This design was run with a modified .lib file in place of the original IHP SG13G2 PDK's. Gate delays, capacitances and power were changed (see the excerpt below), so these are not the results of the original IHP SG13G2. The PDK's .lef, .gds and wire RC files are unchanged.

**config.mk**
```make
export PLATFORM = ihp-sg13g2
export DESIGN_NAME = pc_sequencer
export DESIGN_NICKNAME = d
export VERILOG_FILES = /design/src/rtl/pc_sequencer.sv
export SDC_FILE = /design/constraint.sdc
export NUM_CORES = 1
export LEC_CHECK = 0
export ABC_CLOCK_PERIOD_IN_PS = 1900
export BUFFER_PORTS_ARGS = -buffer_cell sg13g2_buf_4
export CAP_MARGIN = 25
export CELL_PAD_IN_SITES_DETAIL_PLACEMENT = 0
export CELL_PAD_IN_SITES_GLOBAL_PLACEMENT = 1
export CORE_ASPECT_RATIO = 1.25
export CORE_MARGIN = 30
export CORE_UTILIZATION = 38
export CTS_CLUSTER_DIAMETER = 80
export DETAILED_ROUTE_END_ITERATION = 8
export GPL_TIMING_DRIVEN = 0
export LIB_FILES = /design/modified/sg13g2_stdcell_typ_1p20V_25C.lib
export MAX_ROUTING_LAYER = Metal4
export PLACE_DENSITY = 0.9
export SETUP_SLACK_MARGIN = 0.02
export SYNTH_ARGS = -nofsm -noshare
export SYNTH_HDL_FRONTEND = slang
export SYNTH_SLANG_ARGS = --single-unit
export TNS_END_PERCENT = 5
```
**constraint.sdc**
```tcl
create_clock -name clk -period 1.9 [get_ports clk]
set_clock_uncertainty 0.15 [all_clocks]
set_input_delay 0.285 -clock clk [delete_from_list [all_inputs] [get_ports clk]]
set_output_delay 0.285 -clock clk [all_outputs]
set_load 0.01 [all_outputs]
```
**src/rtl/pc_sequencer.sv**
```systemverilog
// pc_sequencer: fetch-PC controller for the 5-stage LEGv8 pipeline
//
// Owns the PC register and picks the next fetch address from PC+4, a
// hazard stall, a decode-stage static prediction or a resolve-stage redirect.
// It also drives the per-stage flush strobes and the saturating branch and
// mispredict counters.
//
// Optional feature: define STATIC_BTFN_PREDICT_EN to enable backward-taken /
// forward-not-taken prediction of CBZ/CBNZ in decode and to honour br_pred at
// resolution. Without the macro, id_pred_taken is 0 and br_pred is ignored.
//
// Ports:
//   clk, rst_n          clock (rising edge), synchronous active-low reset
//   stall               load-use hazard, hold PC
//   br_valid            branch resolving this cycle
//   br_uncond/cbz/cbnz  kind of the resolving branch
//   br_zero             ALU zero flag of the resolving branch
//   br_pred             prediction carried with the resolving branch
//   br_pc, br_imm       PC and sign-extended word offset of the resolving branch
//   id_valid, id_is_cb  decode instruction valid / is CBZ or CBNZ
//   id_pc, id_imm       PC and sign-extended word offset in decode
//   pc, fetch_valid     registered fetch address and its valid
//   id_pred_taken       prediction for the decode instruction (comb.)
//   flush               {EX/MEM, ID/EX, IF/ID} squash strobes (comb.)
//   br_count            resolved branches (saturating)
//   mispred_count       resolve-stage redirects (saturating)
module pc_sequencer #(
    parameter logic [63:0] RESET_PC = 64'h0,
    parameter int          CNT_W    = 32
) (
    input  logic             clk,
    input  logic             rst_n,
    input  logic             stall,
    input  logic             br_valid,
    input  logic             br_uncond,
    input  logic             br_cbz,
    input  logic             br_cbnz,
    input  logic             br_zero,
    input  logic             br_pred,
    input  logic [63:0]      br_pc,
    input  logic [63:0]      br_imm,
    input  logic             id_valid,
    input  logic             id_is_cb,
    input  logic [63:0]      id_pc,
    input  logic [63:0]      id_imm,
    output logic [63:0]      pc,
    output logic             fetch_valid,
    output logic             id_pred_taken,
    output logic [2:0]       flush,
    output logic [CNT_W-1:0] br_count,
    output logic [CNT_W-1:0] mispred_count
);
    typedef enum logic {BOOT, RUN} state_t;

    state_t           state_q, state_d;
    logic [63:0]      pc_q, pc_d;
    logic             fetch_valid_q, fetch_valid_d;
    logic [CNT_W-1:0] br_cnt_q, br_cnt_d, mis_cnt_q, mis_cnt_d;
    logic             run, taken, pred, mis, idp;
    logic [63:0]      br_tgt, id_tgt;

    // Comb outputs stay quiet during reset and BOOT.
    assign run    = rst_n & (state_q == RUN);
    assign taken  = br_uncond | (br_cbz & br_zero) | (br_cbnz & ~br_zero);
    assign mis    = run & br_valid & (taken != pred);
    assign br_tgt = br_pc + {br_imm[61:0], 2'b00};
    assign id_tgt = id_pc + {id_imm[61:0], 2'b00};

`ifdef STATIC_BTFN_PREDICT_EN
    assign pred = br_pred;
    assign idp  = run & id_valid & id_is_cb & id_imm[63] & ~stall & ~mis;
    logic unused_bits;
    assign unused_bits = ^{br_imm[63:62], id_imm[62]};
`else
    assign pred = 1'b0;
    assign idp  = 1'b0;
    logic unused_bits;
    assign unused_bits = ^{br_pred, id_valid, id_is_cb, id_imm[63:62], br_imm[63:62]};
`endif

    always_comb begin
        state_d       = RUN;
        fetch_valid_d = 1'b1;
        pc_d          = (state_q == BOOT) ? pc_q :
                        mis   ? (taken ? br_tgt : br_pc + 64'd4) :
                        stall ? pc_q :
                        idp   ? id_tgt : pc_q + 64'd4;
        br_cnt_d      = (run & br_valid & ~&br_cnt_q) ? br_cnt_q + CNT_W'(1) : br_cnt_q;
        mis_cnt_d     = (mis & ~&mis_cnt_q) ? mis_cnt_q + CNT_W'(1) : mis_cnt_q;
        flush         = mis ? 3'b111 : {2'b00, idp};
        id_pred_taken = idp;
    end

    always_ff @(posedge clk) begin
        if (!rst_n) begin
            state_q       <= BOOT;
            pc_q          <= RESET_PC;
            fetch_valid_q <= 1'b0;
            br_cnt_q      <= '0;
            mis_cnt_q     <= '0;
        end else begin
            state_q       <= state_d;
            pc_q          <= pc_d;
            fetch_valid_q <= fetch_valid_d;
            br_cnt_q      <= br_cnt_d;
            mis_cnt_q     <= mis_cnt_d;
        end
    end

    assign pc            = pc_q;
    assign fetch_valid   = fetch_valid_q;
    assign br_count      = br_cnt_q;
    assign mispred_count = mis_cnt_q;
endmodule

```
**ihp-sg13g2_excerpts/config.mk**
```make
# Some lines of ihp-sg13g2/config.mk
# A value set with ?= is a default, which the design's own settings replace.
export DONT_USE_CELLS += \
sg13g2_lgcp_1 \
sg13g2_sighold \
sg13g2_slgcp_1 \
sg13g2_dfrbp_2
export MIN_ROUTING_LAYER    ?= Metal2
export MAX_ROUTING_LAYER    ?= Metal5
```
**ihp-sg13g2_excerpts/tech.lef**
```lef
# Some lines of ihp-sg13g2/lef/sg13g2_tech.lef
LAYER Metal2
  TYPE ROUTING ;
  DIRECTION VERTICAL ;
  PITCH 0.48 ;
  WIDTH 0.20 ;
END Metal2
LAYER Metal3
  TYPE ROUTING ;
  DIRECTION HORIZONTAL ;
  PITCH 0.42 ;
  WIDTH 0.20 ;
END Metal3
LAYER Metal4
  TYPE ROUTING ;
  DIRECTION VERTICAL ;
  PITCH 0.48 ;
  WIDTH 0.20 ;
END Metal4
LAYER Metal5
  TYPE ROUTING ;
  DIRECTION HORIZONTAL ;
  PITCH 0.42 ;
  WIDTH 0.20 ;
END Metal5
# Some lines of ihp-sg13g2/lef/sg13g2_stdcell.lef
SITE CoreSite
  CLASS CORE ;
  SIZE 0.48 BY 3.78 ;
END CoreSite
```
**ihp-sg13g2_excerpts/setRC.tcl**
```tcl
# Some lines of ihp-sg13g2/setRC.tcl
# kohm/um and pF/um, for estimates until the routed wires are extracted.
set_layer_rc -layer Metal2 -resistance 2.53519E-03 -capacitance 1.69121E-04
set_layer_rc -layer Metal3 -resistance 1.54329E-03 -capacitance 1.82832E-04
set_layer_rc -layer Metal4 -resistance 6.31424E-04 -capacitance 1.66454E-04
set_layer_rc -layer Metal5 -resistance 6.84051E-04 -capacitance 8.57431E-05
set_wire_rc -signal -resistance 2.07259E-03 -capacitance 1.73072E-04
set_wire_rc -clock -resistance 2.48603E-03 -capacitance 1.44812E-04
```
**ihp-sg13g2_excerpts/modified/cells.lib**
```liberty
/* modified .lib: these are not the original PDK's values */
/* Excerpt of the modified library that the flow read. It holds, for a selection of cell families,
   the type with the most instances after synthesis (run 1). Some cells of the worst setup path
   after synthesis (run 1) are included. Delay tables are given for some arcs of that path, cut to
   the rows and columns near its slews and loads. The other tables are samples, cut to their first
   index points. Other cells, attributes and tables are omitted. */
/* /design/modified/sg13g2_stdcell_typ_1p20V_25C.lib (modified) */
library (sg13g2_stdcell_typ_1p20V_25C) {
  delay_model : table_lookup;
  capacitive_load_unit (1,pf);
  leakage_power_unit : "1pW";
  time_unit : "1ns";
  voltage_unit : "1V";
  nom_voltage : 1.2;
  power_lut_template (POWER_7x7ds1) {
    variable_1 : input_transition_time;
    variable_2 : total_output_net_capacitance;
  }
  lu_table_template (TIMING_DELAY_7x7ds1) {
    variable_1 : input_net_transition;
    variable_2 : total_output_net_capacitance;
  }
  power_lut_template (passive_POWER_7x1ds1) {
    variable_1 : input_transition_time;
  }
  cell (sg13g2_a21oi_1) {
    area : 9.072;
    cell_leakage_power : 73.2653;
    pin (Y) {
      direction : "output";
      function : "!((A1*A2)+B1)";
      max_capacitance : 0.3;
      timing () {
        related_pin : "A1";
        timing_sense : negative_unate;
        timing_type : combinational;
        cell_rise (TIMING_DELAY_7x7ds1) {
          index_1 ("0.0186, 0.0966");
          index_2 ("0.001, 0.0234, 0.039");
          values ( \
            "0.027677, 0.105435, 0.158554", \
            "0.0428622, 0.124586, 0.177955" \
          );
        }
      }
    }
    pin (A1) {
      direction : "input";
      capacitance : 0.00298378;
    }
    pin (A2) {
      direction : "input";
      capacitance : 0.003019;
    }
    pin (B1) {
      direction : "input";
      capacitance : 0.00284951;
    }
  }
  cell (sg13g2_and2_1) {
    area : 9.072;
    cell_leakage_power : 57.7962;
    pin (X) {
      direction : "output";
      function : "(A*B)";
      max_capacitance : 0.3;
    }
    pin (A) {
      direction : "input";
      capacitance : 0.00241543;
    }
    pin (B) {
      direction : "input";
      capacitance : 0.00240931;
    }
  }
  cell (sg13g2_and4_1) {
    area : 14.5152;
    pin (X) {
      direction : "output";
      function : "(A*B*C*D)";
      max_capacitance : 0.3;
      timing () {
        related_pin : "D";
        timing_sense : positive_unate;
        timing_type : combinational;
        cell_fall (TIMING_DELAY_7x7ds1) {
          index_1 ("0.0186, 0.0966, 0.174");
          index_2 ("0.001, 0.0234");
          values ( \
            "0.0656962, 0.117685", \
            "0.100422, 0.152839", \
            "0.124949, 0.178628" \
          );
        }
      }
    }
    pin (A) {
      direction : "input";
      capacitance : 0.00225128;
    }
    pin (B) {
      direction : "input";
      capacitance : 0.002371;
    }
    pin (C) {
      direction : "input";
      capacitance : 0.00236663;
    }
    pin (D) {
      direction : "input";
      capacitance : 0.00237419;
    }
  }
  cell (sg13g2_buf_1) {
    area : 7.2576;
    cell_leakage_power : 51.849;
    pin (X) {
      direction : "output";
      function : "A";
      max_capacitance : 0.3;
      internal_power () {
        related_pin : "A";
        rise_power (POWER_7x7ds1) {
          index_1 ("0.0186, 0.0966, 0.174");
          index_2 ("0.001, 0.0234");
          values ( \
            "0.00697159, 0.00747179", \
            "0.00664052, 0.00705051", \
            "0.00668687, 0.00698764" \
          );
        }
      }
    }
    pin (A) {
      direction : "input";
      capacitance : 0.00244446;
    }
  }
  cell (sg13g2_buf_8) {
    area : 23.5872;
    pin (X) {
      direction : "output";
      function : "A";
      max_capacitance : 2.4;
      timing () {
        related_pin : "A";
        timing_sense : positive_unate;
        timing_type : combinational;
        cell_rise (TIMING_DELAY_7x7ds1) {
          index_1 ("0.0186, 0.0966, 0.174");
          index_2 ("0.001, 0.1872");
          values ( \
            "0.0525182, 0.120988", \
            "0.0880578, 0.157633", \
            "0.111179, 0.182601" \
          );
        }
      }
    }
    pin (A) {
      direction : "input";
      capacitance : 0.00925104;
    }
  }
  cell (sg13g2_dfrbpq_1) {
    area : 48.9888;
    cell_leakage_power : 469.675;
    pin (Q) {
      direction : "output";
      function : "IQ";
      max_capacitance : 0.3;
      timing () {
        related_pin : "CLK";
        timing_sense : non_unate;
        timing_type : rising_edge;
        cell_rise (TIMING_DELAY_7x7ds1) {
          index_1 ("0.0186, 0.0966");
          index_2 ("0.001, 0.0234, 0.039");
          values ( \
            "0.0969134, 0.137365, 0.164221", \
            "0.120207, 0.161015, 0.187943" \
          );
        }
      }
    }
    pin (CLK) {
      direction : "input";
      capacitance : 0.00243732;
      internal_power () {
        rise_power (passive_POWER_7x1ds1) {
          index_1 ("0.0186, 0.0966, 0.174");
          values ( \
            "0.0086165, 0.00831519, 0.00833578" \
          );
        }
      }
    }
    pin (D) {
      direction : "input";
      capacitance : 0.00124927;
    }
    pin (RESET_B) {
      direction : "input";
      capacitance : 0.00447626;
    }
    ff (IQ,IQN) {
      clear : "RESET_B'";
      clocked_on : "CLK";
      next_state : "D";
    }
  }
  cell (sg13g2_inv_1) {
    area : 5.4432;
    cell_leakage_power : 32.1316;
    pin (Y) {
      direction : "output";
      function : "!(A)";
      max_capacitance : 0.3;
      timing () {
        related_pin : "A";
        timing_sense : negative_unate;
        timing_type : combinational;
        cell_rise (TIMING_DELAY_7x7ds1) {
          index_1 ("0.0186, 0.0966");
          index_2 ("0.001, 0.0234, 0.039");
          values ( \
            "0.0156292, 0.0645216, 0.0973841", \
            "0.0302734, 0.096808, 0.13098" \
          );
        }
      }
    }
    pin (A) {
      direction : "input";
      capacitance : 0.00278143;
    }
  }
  cell (sg13g2_mux2_1) {
    area : 18.144;
    cell_leakage_power : 160.12;
    pin (X) {
      direction : "output";
      function : "(!S*A0)+(S*A1)";
      max_capacitance : 0.3;
      timing () {
        related_pin : "A0";
        timing_sense : positive_unate;
        timing_type : combinational;
        cell_rise (TIMING_DELAY_7x7ds1) {
          index_1 ("0.0186, 0.0966");
          index_2 ("0.001, 0.0234, 0.039");
          values ( \
            "0.0404365, 0.076582, 0.0993018", \
            "0.0586134, 0.0949291, 0.117698" \
          );
        }
      }
    }
    pin (A0) {
      direction : "input";
      capacitance : 0.00289177;
    }
    pin (A1) {
      direction : "input";
      capacitance : 0.00299999;
    }
    pin (S) {
      direction : "input";
      capacitance : 0.00525232;
    }
  }
  cell (sg13g2_nand2_1) {
    area : 7.2576;
    cell_leakage_power : 63.3716;
    pin (Y) {
      direction : "output";
      function : "!(A*B)";
      max_capacitance : 0.3;
    }
    pin (A) {
      direction : "input";
      capacitance : 0.00251076;
    }
    pin (B) {
      direction : "input";
      capacitance : 0.00259096;
    }
  }
  cell (sg13g2_nand4_1) {
    area : 10.8864;
    pin (Y) {
      direction : "output";
      function : "!(A*B*C*D)";
      max_capacitance : 0.3;
      timing () {
        related_pin : "C";
        timing_sense : negative_unate;
        timing_type : combinational;
        cell_fall (TIMING_DELAY_7x7ds1) {
          index_1 ("0.0186, 0.0966");
          index_2 ("0.001, 0.0234");
          values ( \
            "0.068895, 0.223689", \
            "0.0912108, 0.249779" \
          );
        }
      }
    }
    pin (A) {
      direction : "input";
      capacitance : 0.0024978;
    }
    pin (B) {
      direction : "input";
      capacitance : 0.002619;
    }
    pin (C) {
      direction : "input";
      capacitance : 0.00263529;
    }
    pin (D) {
      direction : "input";
      capacitance : 0.00260943;
    }
  }
  cell (sg13g2_nor2_1) {
    area : 7.2576;
    cell_leakage_power : 55.5587;
    pin (Y) {
      direction : "output";
      function : "!(A+B)";
      max_capacitance : 0.3;
    }
    pin (A) {
      direction : "input";
      capacitance : 0.0031319;
    }
    pin (B) {
      direction : "input";
      capacitance : 0.00300663;
    }
  }
  cell (sg13g2_nor2_2) {
    area : 10.8864;
    pin (Y) {
      direction : "output";
      function : "!(A+B)";
      max_capacitance : 0.3;
      timing () {
        related_pin : "B";
        timing_sense : negative_unate;
        timing_type : combinational;
        cell_rise (TIMING_DELAY_7x7ds1) {
          index_1 ("0.0186, 0.0966");
          index_2 ("0.001, 0.0234, 0.039");
          values ( \
            "0.0170835, 0.0546245, 0.0797363", \
            "0.0283717, 0.0732831, 0.0989588" \
          );
        }
      }
    }
    pin (A) {
      direction : "input";
      capacitance : 0.00597742;
    }
    pin (B) {
      direction : "input";
      capacitance : 0.00577245;
    }
  }
  cell (sg13g2_o21ai_1) {
    area : 9.072;
    cell_leakage_power : 72.1848;
    pin (Y) {
      direction : "output";
      function : "!((A1+A2)*B1)";
      max_capacitance : 0.3;
      timing () {
        related_pin : "A1";
        timing_sense : negative_unate;
        timing_type : combinational;
        cell_rise (TIMING_DELAY_7x7ds1) {
          index_1 ("0.0186, 0.0966");
          index_2 ("0.001, 0.0234, 0.039");
          values ( \
            "0.0340892, 0.11405, 0.168802", \
            "0.0486276, 0.130576, 0.185473" \
          );
        }
      }
      internal_power () {
        related_pin : "B1";
        rise_power (POWER_7x7ds1) {
          index_1 ("0.0186, 0.0966");
          index_2 ("0.001, 0.0234");
          values ( \
            "0.00163983, 0.00213711", \
            "0.00149133, 0.00190857" \
          );
        }
      }
    }
    pin (A1) {
      direction : "input";
      capacitance : 0.00269724;
    }
    pin (A2) {
      direction : "input";
      capacitance : 0.00267248;
    }
    pin (B1) {
      direction : "input";
      capacitance : 0.0025677;
    }
  }
  cell (sg13g2_or2_1) {
    area : 9.072;
    cell_leakage_power : 73.5328;
    pin (X) {
      direction : "output";
      function : "(A+B)";
      max_capacitance : 0.3;
      timing () {
        related_pin : "B";
        timing_sense : positive_unate;
        timing_type : combinational;
        cell_fall (TIMING_DELAY_7x7ds1) {
          index_1 ("0.0186, 0.0966, 0.174, 0.3294");
          index_2 ("0.001, 0.0234, 0.039");
          values ( \
            "0.0619317, 0.108572, 0.134389", \
            "0.0849434, 0.132207, 0.158257", \
            "0.101264, 0.149619, 0.175837", \
            "0.125073, 0.175601, 0.201978" \
          );
        }
      }
    }
    pin (A) {
      direction : "input";
      capacitance : 0.00246875;
    }
    pin (B) {
      direction : "input";
      capacitance : 0.00229712;
    }
  }
  cell (sg13g2_tiehi) {
    area : 7.2576;
    cell_leakage_power : 51.0982;
    pin (L_HI) {
      direction : "output";
      function : "1";
    }
  }
  cell (sg13g2_xnor2_1) {
    area : 14.5152;
    cell_leakage_power : 89.5928;
    pin (Y) {
      direction : "output";
      function : "!(A^B)";
      max_capacitance : 0.3;
      timing () {
        related_pin : "A";
        timing_sense : non_unate;
        timing_type : combinational;
        cell_rise (TIMING_DELAY_7x7ds1) {
          index_1 ("0.0186, 0.0966");
          index_2 ("0.001, 0.0234");
          values ( \
            "0.0467806, 0.160317", \
            "0.0704665, 0.187981" \
          );
        }
      }
    }
    pin (A) {
      direction : "input";
      capacitance : 0.00590288;
    }
    pin (B) {
      direction : "input";
      capacitance : 0.00534273;
    }
  }
}
```
The following results are with the modified .lib, not the original.
==> Cells and area after synthesis (run 1), for the excerpt's cell types <==
{ "synth_cell_usage": {"columns": ["cell_type", "count", "total_area_um2"], "rows": [
  ["o21ai_1", 269, 2440.4],
  ["buf_1", 255, 1850.7],
  ["nor2_1", 186, 1349.9],
  ["a21oi_1", 184, 1669.2],
  ["nand2_1", 165, 1197.5],
  ["dfrbpq_1", 129, 6319.6],
  ["xnor2_1", 98, 1422.5],
  ["and2_1", 94, 852.8],
  ["inv_1", 89, 484.4],
  ["or2_1", 53, 480.8],
  ["nand4_1", 31, 337.5],
  ["and4_1", 19, 275.8],
  ["mux2_1", 6, 108.9],
  ["buf_8", 5, 117.9],
  ["nor2_2", 1, 10.9],
  ["tiehi", 1, 7.3],
  ["other types (20)", 588, 6536.7],
  ["all cells", 2173, 25462.7]
]} }

==> Slew, load and delay along the worst setup path after synthesis (run 1) <==
Ideal clock, no wire load.
{ "synth_path_start": {"path_type": "register to register", "launch_clk_at_ns": 0.0000} }
{ "synth_arcs": {"columns": ["cell_type", "pins", "edges", "input_transition_ns", "output_load_pF", "cell_delay_ns"], "rows": [
  ["dfrbpq_1", "CLK->Q", "rise->rise", 0.0000, 0.0194, 0.1245],
  ["buf_8", "A->X", "rise->rise", 0.0544, 0.0163, 0.0745],
  ["and3_2", "A->X", "rise->rise", 0.0220, 0.0094, 0.1130],
  ["buf_8", "A->X", "rise->rise", 0.0403, 0.0158, 0.0679],
  ["nand3_1", "B->Y", "rise->fall", 0.0212, 0.0038, 0.0620],
  ["buf_4", "A->X", "fall->fall", 0.0544, 0.0149, 0.0840],
  ["nor4_2", "B->Y", "fall->rise", 0.0260, 0.0106, 0.0917],
  ["and4_1", "C->X", "rise->rise", 0.0872, 0.0094, 0.1670],
  ["buf_8", "A->X", "rise->rise", 0.0553, 0.0164, 0.0750],
  ["nand4_1", "C->Y", "rise->fall", 0.0221, 0.0038, 0.0895],
  ["buf_4", "A->X", "fall->fall", 0.0744, 0.0137, 0.0922],
  ["nor2_2", "B->Y", "fall->rise", 0.0258, 0.0081, 0.0302],
  ["and4_1", "D->X", "rise->rise", 0.0290, 0.0094, 0.1518],
  ["buf_8", "A->X", "rise->rise", 0.0552, 0.0113, 0.0730],
  ["nand4_1", "D->Y", "rise->fall", 0.0198, 0.0073, 0.1160],
  ["or2_1", "B->X", "fall->fall", 0.1049, 0.0049, 0.0949],
  ["and2_1", "B->X", "fall->fall", 0.0253, 0.0023, 0.0590],
  ["and4_1", "D->X", "fall->fall", 0.0179, 0.0013, 0.0660]
]} }
{ "synth_capture": {"t_arrival_ns": 1.6321, "required_time_ns": 1.6777, "slack_ns": 0.0456} }

The following results are with the modified .lib, not the original.
==> results.py, run 1 <==
metrics = {
    "final_layout": {
        "final_layout_size_suffix_gt1_share_pct": 13.6,
        "instances_no_fill": 2686,
        "layout.nets": 2954,
        "antennaDiodeCount": 0,
        "syn_to_final_growth_pct": 33.0,
        "final_cell_mix": "356 x buf_1, 269 x o21ai_1, 184 x nor2_1",
        "layout_commonest_cell": "buf_1",
        "n_fill_cell": 3933,
    },
    "yosys": {
        "synth_top_area_share_pct": 24.8,
        "yosysTopAreaCell": "dfrbpq_1",
        "ys_types": 36,
        "seq_area_frac_synth_pct": 24.8,
        "synth_warnings": 1,
        "synthCells": 2173,
        "synthFlopType": "dfrbpq_1",
        "synth.top_cells.by_area": "dfrbpq_1 25%, o21ai_1 9.6%, buf_1 7.3%, a21oi_1 6.6%, xnor2_1 5.6%",
        "synth_area_sq_mm": 0.0255,
        "synth.avg_cell_area_sq_um": 11.7,
        "synth-seq-cells": 129,
    },
    "detailed_routing": {
        "remaining_drc_errors": 0,
        "wl_metal3_um": 38400,
        "drt_iter0_markers": 1442,
        "totalWireLength_um": 89300,
        "wire_per_inst_um": 33.2,
        "wl_metal4_um": 9660,
        "metal2Wirelength_um": 41200,
        "avgViaCountPerCell": 6.52,
        "antenna_left": 0,
        "vias": 17517,
        "first_pass_iters": 5,
    },
    "setup_path": {
        "critPathArrivalTime_ns": 1.95,
        "critPathMaxFanout": 6,
        "r2r_slack_ns": -0.008,
        "slowest_stage": "and4_1",
        "worstPathRequired_ns": 1.94,
        "path_cells": "buf_8, and3_2, buf_8, nand4_1, buf_2, nor4_2, and3_1, buf_1, nand3_1, nor4_2, and4_1, nand2b_2, nor2_1, nor2_1, o21ai_1, and4_1",
        "worstSetupPathType": "reg -> reg",
        "cp-end-kind": "flip-flop",
        "cpPeakStageDelay_ns": 0.19,
        "cp-start-kind": "flip-flop",
    },
    "clocking": {
        "path_clk_slew_ns": 0.02,
        "h-tree-depth": 5,
        "clock-sinks": 129,
        "cts_tree": "done",
        "clk_path_buf_depth": 3,
        "numCtsBuffers": 49,
        "clockRootBuffer": "buf_16",
        "clk_latency_ns": 0.27,
    },
    "global_route": {
        "grt_pass1_wl_um": 128000,
        "gr-total-overflow": 0,
        "grt.total_usage_pct": 15.4,
        "antenna_found_initial": 1,
        "grt_max_degree": 17,
        "grt_pass1_vias": 16657,
    },
    "die": {
        "dieArea_sq_mm": 0.102,
        "io-pin-count": 400,
        "nWellTaps": 0,
        "fp.dieW_um": 292,
        "die_y_um": 349,
        "initial_core_util_pct": 38.4,
        "core_area_sq_mm": 0.0663,
        "num_rows": 76,
    },
    "timing": {
        "final_max_slew_viol_count": 0,
        "drv_fanout": 1,
        "period_needed_ns": 1.91,
        "fin_crit_sh_pct": 100,
        "setup_viol": 1,
        "final_hold_viol_count": 0,
        "timing.slew.headroom_pct": 87.5,
        "max_freq_mhz": 524,
        "timing.final.ws_setup_ns": -0.00826,
        "grt_setup_unrepaired": "yes",
        "tns_ns": -0.00826,
        "tightestPinTransition_ns": 0.314,
    },
    "job": {
        "maxCapViolCount": 0,
    },
    "placement": {
        "dp_cells": 2570,
        "dp_hpwl_um": 72900,
        "place_congestion": 0.696,
        "dp_worst_setup_slack_ns": -2.52,
        "io_buffers": 163,
    },
    "power_and_ir_drop": {
        "total_power_w": 0.0108,
        "peakVddDrop_mv": 6.36,
        "p_per_area_mw_per_mm2": 320,
        "p_leak_nw": 1840,
    },
    "hold_path": {
        "holdCritPathClass": "reg -> reg",
    },
    "outcome": {
        "violations": "max-fanout violations, negative setup slack",
        "status": "finished with violations",
    },
}
-- logic make-up (layout without fill, tap and decap cells) --
logic type,after synthesis,after routing,share of synthesized area (%)
buffers and inverters,393,778,11.4
AO/OA/AOI/OAI,617,617,24.1
XOR/XNOR,148,148,8.44
AND/OR/NAND/NOR,878,878,30.7
flip-flops,129,129,24.8
multiplexers,6,6,0.428
other,2,130,0.0570
-- final cells by class --
class	instances	area [sq um]	share of cell area, %
Timing Repair Buffer	345	4590	13.6
Multi-Input combinational cell	1649	16400	48.3
Sequential cell	129	6320	18.7
Tie cell	130	943	2.79
Clock buffer	50	2230	6.58
Inverter	89	499	1.47
Buffer	294	2920	8.61
-- through the flow --
step | hold WS, ns | utilization, % | cell area (sq um)
floorplan | 0.0225 | - | 26400
global placement | 0.0229 | 43.4 | 28800
detailed placement | 0.0243 | 44.5 | 29500
CTS | 0.0281 | 50.4 | 33500
global route | 0.0381 | 51.1 | 33900
finish | 0.0294 | 51.1 | 33900
-- metal layers --
layer	track usage (%)	share of wire (%)
Metal2	27.3	46
Metal4	1.38	11
Metal3	17.1	43
Metal5	-	0
-- flip-flops by register name, indices dropped and copies added (netlist names) --
register / count
mispred_count: 32
pc: 64
fetch_valid: 1
br_count: 32
-- synth_stat cells, types with 59 or more instances --
cell and count:
o21ai_1 269, a21o_1 59, nand2_1 165, inv_1 89, nand3_1 106, xnor2_1 98, nor2_1 186, a21oi_1 184
and2_1 94, buf_1 255, a22oi_1 64, dfrbpq_1 129
-- worst max-delay path, delay by kind of cell, from the launching register on --
| family | cells | cell delay, ns |
|---|---|---|
| DFF | 1 | 0.12 |
| AOI/OAI and AO/OA | 1 | 0.05 |
| buffers and inverters | 4 | 0.35 |
| and+or+nand+nor | 11 | 1.17 |
-- report_power, final --
part,total [W],switching [W],internal [W]
Combinational,0.00204,0.00113,0.000911
Sequential,0.00294,0.0000237,0.00292
Clock,0.00586,0.00130,0.00456
Total,0.0108,0.00246,0.00838
-- what timing repair did --
action	CTS	global route
pin swaps	28	53
endpoints found under the hold margin	3	0
setup endpoints to repair	81	60
hold buffers	3	0
gates resized for setup	151	60
setup buffers	56	21
-- path summary, 6_finish.rpt --
kind | from | to | cells after the start
max reg2reg | pc[2] | pc[63] | 16
min reg2reg | pc[7] | pc[7] | 2
max | pc[2] | pc[63] | 16
min | pc[7] | pc[7] | 2
Power figures use the tool's default switching activity.
==> run 2, diff against run 1 <==
--- a/config.mk
+++ b/config.mk
@@ -12,13 +12,14 @@
 export CELL_PAD_IN_SITES_GLOBAL_PLACEMENT = 1
 export CORE_ASPECT_RATIO = 1.25
 export CORE_MARGIN = 30
-export CORE_UTILIZATION = 38
+export CORE_UTILIZATION = 30
+export CTS_BUF_LIST = sg13g2_buf_4 sg13g2_buf_8 sg13g2_buf_16
 export CTS_CLUSTER_DIAMETER = 80
 export DETAILED_ROUTE_END_ITERATION = 8
 export GPL_TIMING_DRIVEN = 0
 export LIB_FILES = /design/modified/sg13g2_stdcell_typ_1p20V_25C.lib
 export MAX_ROUTING_LAYER = Metal4
-export PLACE_DENSITY = 0.9
+export PLACE_DENSITY = 0.75
 export SETUP_SLACK_MARGIN = 0.02
 export SYNTH_ARGS = -nofsm -noshare
 export SYNTH_HDL_FRONTEND = slang
The following results are with the modified .lib, not the original.
==> results.py, run 2 (synthesis results as in run 1) <==
metrics = {
    "outcome": {
        "status": "finished with violations",
        "violations": "max-fanout violations, negative setup slack",
    },
    "placement": {
        "place_congestion": 0.711,
        "dp_worst_setup_slack_ns": -2.73,
        "dp_cells": 2570,
        "io_buffers": 163,
        "dp_hpwl_um": 77500,
    },
    "clocking": {
        "clock-sinks": 129,
        "cts_tree": "done",
        "clockRootBuffer": "buf_16",
        "h-tree-depth": 5,
        "clk_latency_ns": 0.28,
        "numCtsBuffers": 49,
        "path_clk_slew_ns": 0.02,
        "clk_path_buf_depth": 3,
    },
    "final_layout": {
        "layout.nets": 2958,
        "largest_reg_flops": 64,
        "final_layout_size_suffix_gt1_share_pct": 13.5,
        "n_fill_cell": 5439,
        "antennaDiodeCount": 0,
        "syn_to_final_growth_pct": 33.6,
        "final_cell_mix": "357 x buf_1, 269 x o21ai_1, 185 x nor2_1",
        "instances_no_fill": 2690,
        "layout_commonest_cell": "buf_1",
    },
    "detailed_routing": {
        "remaining_drc_errors": 0,
        "totalWireLength_um": 93900,
        "vias": 17058,
        "first_pass_iters": 4,
        "antenna_left": 0,
        "wire_per_inst_um": 34.9,
        "drt_iter0_markers": 1232,
        "avgViaCountPerCell": 6.34,
    },
    "global_route": {
        "grt_pass1_vias": 16511,
        "grt_pass1_wl_um": 133000,
        "antenna_found_initial": 1,
        "gr-total-overflow": 0,
        "grt_max_degree": 17,
        "grt.total_usage_pct": 13.4,
    },
    "timing": {
        "grt_setup_unrepaired": "yes",
        "final_max_slew_viol_count": 0,
        "max_freq_mhz": 525,
        "timing.final.ws_setup_ns": -0.00325,
        "tns_ns": -0.00325,
        "tightestPinTransition_ns": 0.323,
        "setup_viol": 1,
        "fin_crit_sh_pct": 100,
        "final_hold_viol_count": 0,
        "period_needed_ns": 1.90,
        "drv_fanout": 1,
        "timing.slew.headroom_pct": 87.1,
    },
    "hold_path": {
        "holdCritPathClass": "reg -> reg",
    },
    "setup_path": {
        "critPathMaxFanout": 6,
        "worstPathRequired_ns": 1.95,
        "critPathArrivalTime_ns": 1.95,
        "cp-end-kind": "flip-flop",
        "path_cells": "buf_16, mux2_2, buf_1, o21ai_1, nand2b_1, a221oi_1, buf_8, a221oi_1, buf_2, o21ai_1, nand4_1, buf_4, buf_1, a221oi_1, nor3_2, xnor2_1, o21ai_1, a21oi_1",
        "cp-start-kind": "primary input",
        "slowest_stage": "xnor2_1",
        "worstSetupPathType": "in -> reg",
        "cpPeakStageDelay_ns": 0.18,
    },
    "die": {
        "die_y_um": 386,
        "io-pin-count": 400,
        "core_area_sq_mm": 0.0846,
        "nWellTaps": 0,
        "num_rows": 86,
        "dieArea_sq_mm": 0.124,
        "initial_core_util_pct": 30.1,
        "fp.dieW_um": 321,
    },
    "power_and_ir_drop": {
        "total_power_w": 0.0108,
        "peakVddDrop_mv": 6.69,
        "internal-power_w": 0.00839,
        "p_leak_nw": 2820,
        "p_per_area_mw_per_mm2": 319,
        "seqPwrFrac_pct": 27.1,
        "pwr-share-clk_pct": 53.8,
        "pwr-share-comb_pct": 19.1,
        "swShare_pct": 22.6,
        "p_sw_w": 0.00245,
    },
    "job": {
        "maxCapViolCount": 0,
    },
}
[run 2: worst paths after layout]
path | startpoint | end | slack (ns) | cells past startpoint
worst max-delay path | br_zero | pc[51] | -0.003 | 18
worst min-delay path | mispred_count[5] | mispred_count[5] | 0.03 | 2
worst max register to register | pc[22] | pc[47] | 0.05 | 16
worst min register to register | mispred_count[5] | mispred_count[5] | 0.03 | 2
[run 2: critical path: cells and delay by family]
kind                      cells  cell delay [ns]
AOI/OAI and AO/OA             7             0.61
muxes                         1             0.11
buffers and inverters         6             0.52
and+or+nand+nor               3             0.23
xor gates and xnor gates      1             0.18
[run 2: repair_timing]
action	in CTS	in global routing
resized for setup	172	51
gates cloned	0	0
hold buffers	3	0
hold endpoints to repair	3	0
endpoints found under the setup margin	82	66
pin swaps	40	57
setup buffers	53	26
[run 2: layer usage]
| layer | track usage [%] | routed length (um) | share of wire, % |
|---|---|---|---|
| Metal4 | 1.25 | 7700 | 8.2 |
| Metal2 | 21.6 | 41200 | 44 |
| Metal5 | - | 0 | 0 |
| Metal3 | 16.6 | 45000 | 48 |
[run 2: stage by stage]
stage                     hold WS, ns  cell area [sq um]  util (%)
after floorplan                0.0225              26400         -
after global placement         0.0246              28800      34.0
after detailed placement       0.0247              29500      34.9
after CTS                      0.0284              33500      39.6
after global routing           0.0352              34000      40.2
final                          0.0280              34000      40.2
[run 2: layout make-up]
cell class,count,area (sq um),share of cell area [%]
inverter,89,497,1.46
sequential,129,6320,18.6
multi-input combinational,1649,16400,48.1
clock inverter,1,5.44,0.0160
tie,130,943,2.77
clock buffer,49,2220,6.53
timing repair buffer,350,4710,13.8
buffer,293,2940,8.66
[run 2: power by group through the flow]
stage	Clock, W	Sequential (W)	Combinational (W)
after global placement	0	0.00296	0.00164
final	0.00583	0.00294	0.00208
after detailed placement	0	0.00296	0.00175
after global routing	0.00600	0.00294	0.00225
after CTS	0.00586	0.00294	0.00199
after floorplan	0	0.00296	0.00109
==> run 3, diff against run 2 <==
--- a/config.mk
+++ b/config.mk
@@ -20,7 +20,6 @@
 export LIB_FILES = /design/modified/sg13g2_stdcell_typ_1p20V_25C.lib
 export MAX_ROUTING_LAYER = Metal4
 export PLACE_DENSITY = 0.75
-export SETUP_SLACK_MARGIN = 0.02
 export SYNTH_ARGS = -nofsm -noshare
 export SYNTH_HDL_FRONTEND = slang
 export SYNTH_SLANG_ARGS = --single-unit
The following results are with the modified .lib, not the original.
==> results.py, run 3 (synthesis results as in run 1) <==
metrics = {
    "outcome": {
        "status": "finished with violations",
        "violations": "max-fanout violations, negative setup slack",
    },
    "timing": {
        "final_hold_viol_count": 0,
        "timing.final.ws_setup_ns": -0.0000877,
        "tns_ns": -0.0000877,
        "drv_fanout": 1,
        "tightestPinTransition_ns": 0.324,
        "max_freq_mhz": 526,
        "setup_viol": 1,
        "period_needed_ns": 1.90,
        "grt_setup_unrepaired": "yes",
        "fin_crit_sh_pct": 100,
        "timing.slew.headroom_pct": 87.1,
        "final_max_slew_viol_count": 0,
    },
    "placement": {
        "dp_hpwl_um": 77500,
        "post_dp_cell_area_sq_mm": 0.0295,
        "io_buffers": 163,
        "dp_worst_setup_slack_ns": -2.73,
        "place_congestion": 0.711,
    },
    "die": {
        "nWellTaps": 0,
        "initial_core_util_pct": 30.1,
        "dieArea_sq_mm": 0.124,
        "core_area_sq_mm": 0.0846,
        "die_y_um": 386,
        "num_rows": 86,
        "fp.dieW_um": 321,
        "io-pin-count": 400,
    },
    "final_layout": {
        "layout.nets": 2939,
        "antennaDiodeCount": 0,
        "largest_reg_flops": 64,
        "final_layout_size_suffix_gt1_share_pct": 13.3,
        "final_area_sq_mm": 0.0337,
        "syn_to_final_growth_pct": 32.3,
        "layout_commonest_cell": "buf_1",
        "multi_input_area_sq_mm": 0.0164,
        "final_cell_mix": "352 x buf_1, 269 x o21ai_1, 183 x nor2_1",
        "n_fill_cell": 5470,
        "final-seq-area_sq_mm": 0.00632,
    },
    "setup_path": {
        "path_cells": "buf_16, mux2_2, buf_16, buf_16, o21ai_1, xnor2_1, and4_1, a221oi_1, buf_1, o21ai_1, buf_2, and2_1, buf_1, a21oi_1, o21ai_1, nand4_1, nand4_1, nand3_1",
        "critPathArrivalTime_ns": 1.95,
        "cp-start-kind": "primary input",
        "cpPeakStageDelay_ns": 0.21,
        "cp_top_family": "simple AND/OR/NAND/NOR gates",
        "worstPathRequired_ns": 1.95,
        "worstSetupPathType": "in -> reg",
        "critPathMaxFanout": 8,
        "slowest_stage": "nand4_1",
        "cp-end-kind": "flip-flop",
        "path_buf_inv": 6,
    },
    "detailed_routing": {
        "totalWireLength_um": 93200,
        "vias": 16973,
        "remaining_drc_errors": 0,
        "wire_per_inst_um": 34.9,
        "first_pass_iters": 5,
        "drt_iter0_markers": 1161,
        "antenna_left": 0,
        "avgViaCountPerCell": 6.35,
    },
    "power_and_ir_drop": {
        "pwr-share-comb_pct": 18.8,
        "pwr-share-clk_pct": 54.0,
        "p_per_area_mw_per_mm2": 321,
        "p_leak_nw": 2830,
        "internal-power_w": 0.00836,
        "seqPwrFrac_pct": 27.2,
        "swShare_pct": 22.7,
        "p_sw_w": 0.00245,
        "peakVddDrop_mv": 11.6,
    },
    "clocking": {
        "clk_path_buf_depth": 3,
        "clockRootBuffer": "buf_16",
        "cts_tree": "done",
        "clock-sinks": 129,
        "h-tree-depth": 5,
        "clk_latency_ns": 0.28,
        "numCtsBuffers": 49,
        "path_clk_slew_ns": 0.02,
    },
    "global_route": {
        "gr-total-overflow": 0,
        "grt.total_usage_pct": 13.3,
        "antenna_found_initial": 1,
        "grt_max_degree": 17,
        "grt_pass1_wl_um": 132000,
        "grt_pass1_vias": 16387,
    },
    "hold_path": {
        "holdCritPathClass": "reg -> reg",
    },
    "job": {
        "maxCapViolCount": 0,
    },
}
[run 3: cell types whose count changed in the layout (fill, tap and decap cells not counted), sizes merged]
cell	delta
buf	-19
[run 3: metrics by stage]
stage | std cells | util (%) | hold WS, ns | power (W)
after global routing | 2671 | 39.8 | 0.0352 | 0.0112
after floorplan | 2301 | - | 0.0225 | 0.00404
after CTS | 2645 | 39.3 | 0.0284 | 0.0108
after global placement | 2464 | 34.0 | 0.0246 | 0.00459
final | 2671 | 39.8 | 0.0280 | 0.0108
after detailed placement | 2570 | 34.9 | 0.0247 | 0.00471
[run 3: worst register-to-register path, stage delays in order (launching register included)]
cell and delay, ns:
dfrbpq_1 0.14, and4_1 0.15, nand3_1 0.07, buf_2 0.10, nor4_2 0.11, and4_1 0.17, buf_8 0.09, nand4_1 0.08
buf_4 0.09, nor2_2 0.04, and4_2 0.15, nand4_1 0.14, or2_1 0.11, o21ai_1 0.05, o21ai_1 0.03, and4_1 0.07
[run 3: per-layer routing]
metal   GRT usage [%]  up-vias  routed length [um]
Metal1              -     8338                   -
Metal3           16.5      738               44600
Metal4          0.937        0                6690
Metal2           21.6     7897               41900
Metal5              -        -                   0
[run 3: path summary, 6_finish.rpt]
| kind | from | endpoint | slack [ns] | depth (start not counted) |
|---|---|---|---|---|
| worst min register to register | mispred_count[5] | mispred_count[5] | 0.03 | 2 |
| worst min-delay path | mispred_count[5] | mispred_count[5] | 0.03 | 2 |
| worst max-delay path | br_zero | pc[25] | -0.00009 | 18 |
| worst max register to register | pc[18] | pc[63] | 0.10 | 15 |
[run 3: layout make-up]
| class | count | area share (%) |
|---|---|---|
| repair buffers | 340 | 13.5 |
| multi-input cells | 1649 | 48.7 |
| tie cells | 130 | 2.80 |
| plain buffers | 284 | 8.19 |
| clock inverters | 1 | 0.0162 |
| clock buffers | 49 | 6.60 |
| flip-flops and latches | 129 | 18.8 |
| inverters | 89 | 1.44 |
[run 3: power by group through the flow]
stage	clock, W	combinational [W]	sequential, W
after floorplan	0	0.00109	0.00296
after global placement	0	0.00164	0.00296
after detailed placement	0	0.00175	0.00296
final	0.00584	0.00204	0.00294
after global routing	0.00600	0.00221	0.00295
after CTS	0.00586	0.00196	0.00294
[run 3: timing repair]
action / 4_1_cts / 5_1_grt
gates resized for setup: 156 / 53
setup buffers: 28 / 43
endpoints found under the hold margin: 3 / 0
hold buffers: 3 / 0
pin swaps: 30 / 54
endpoints found under the setup margin: 80 / 64
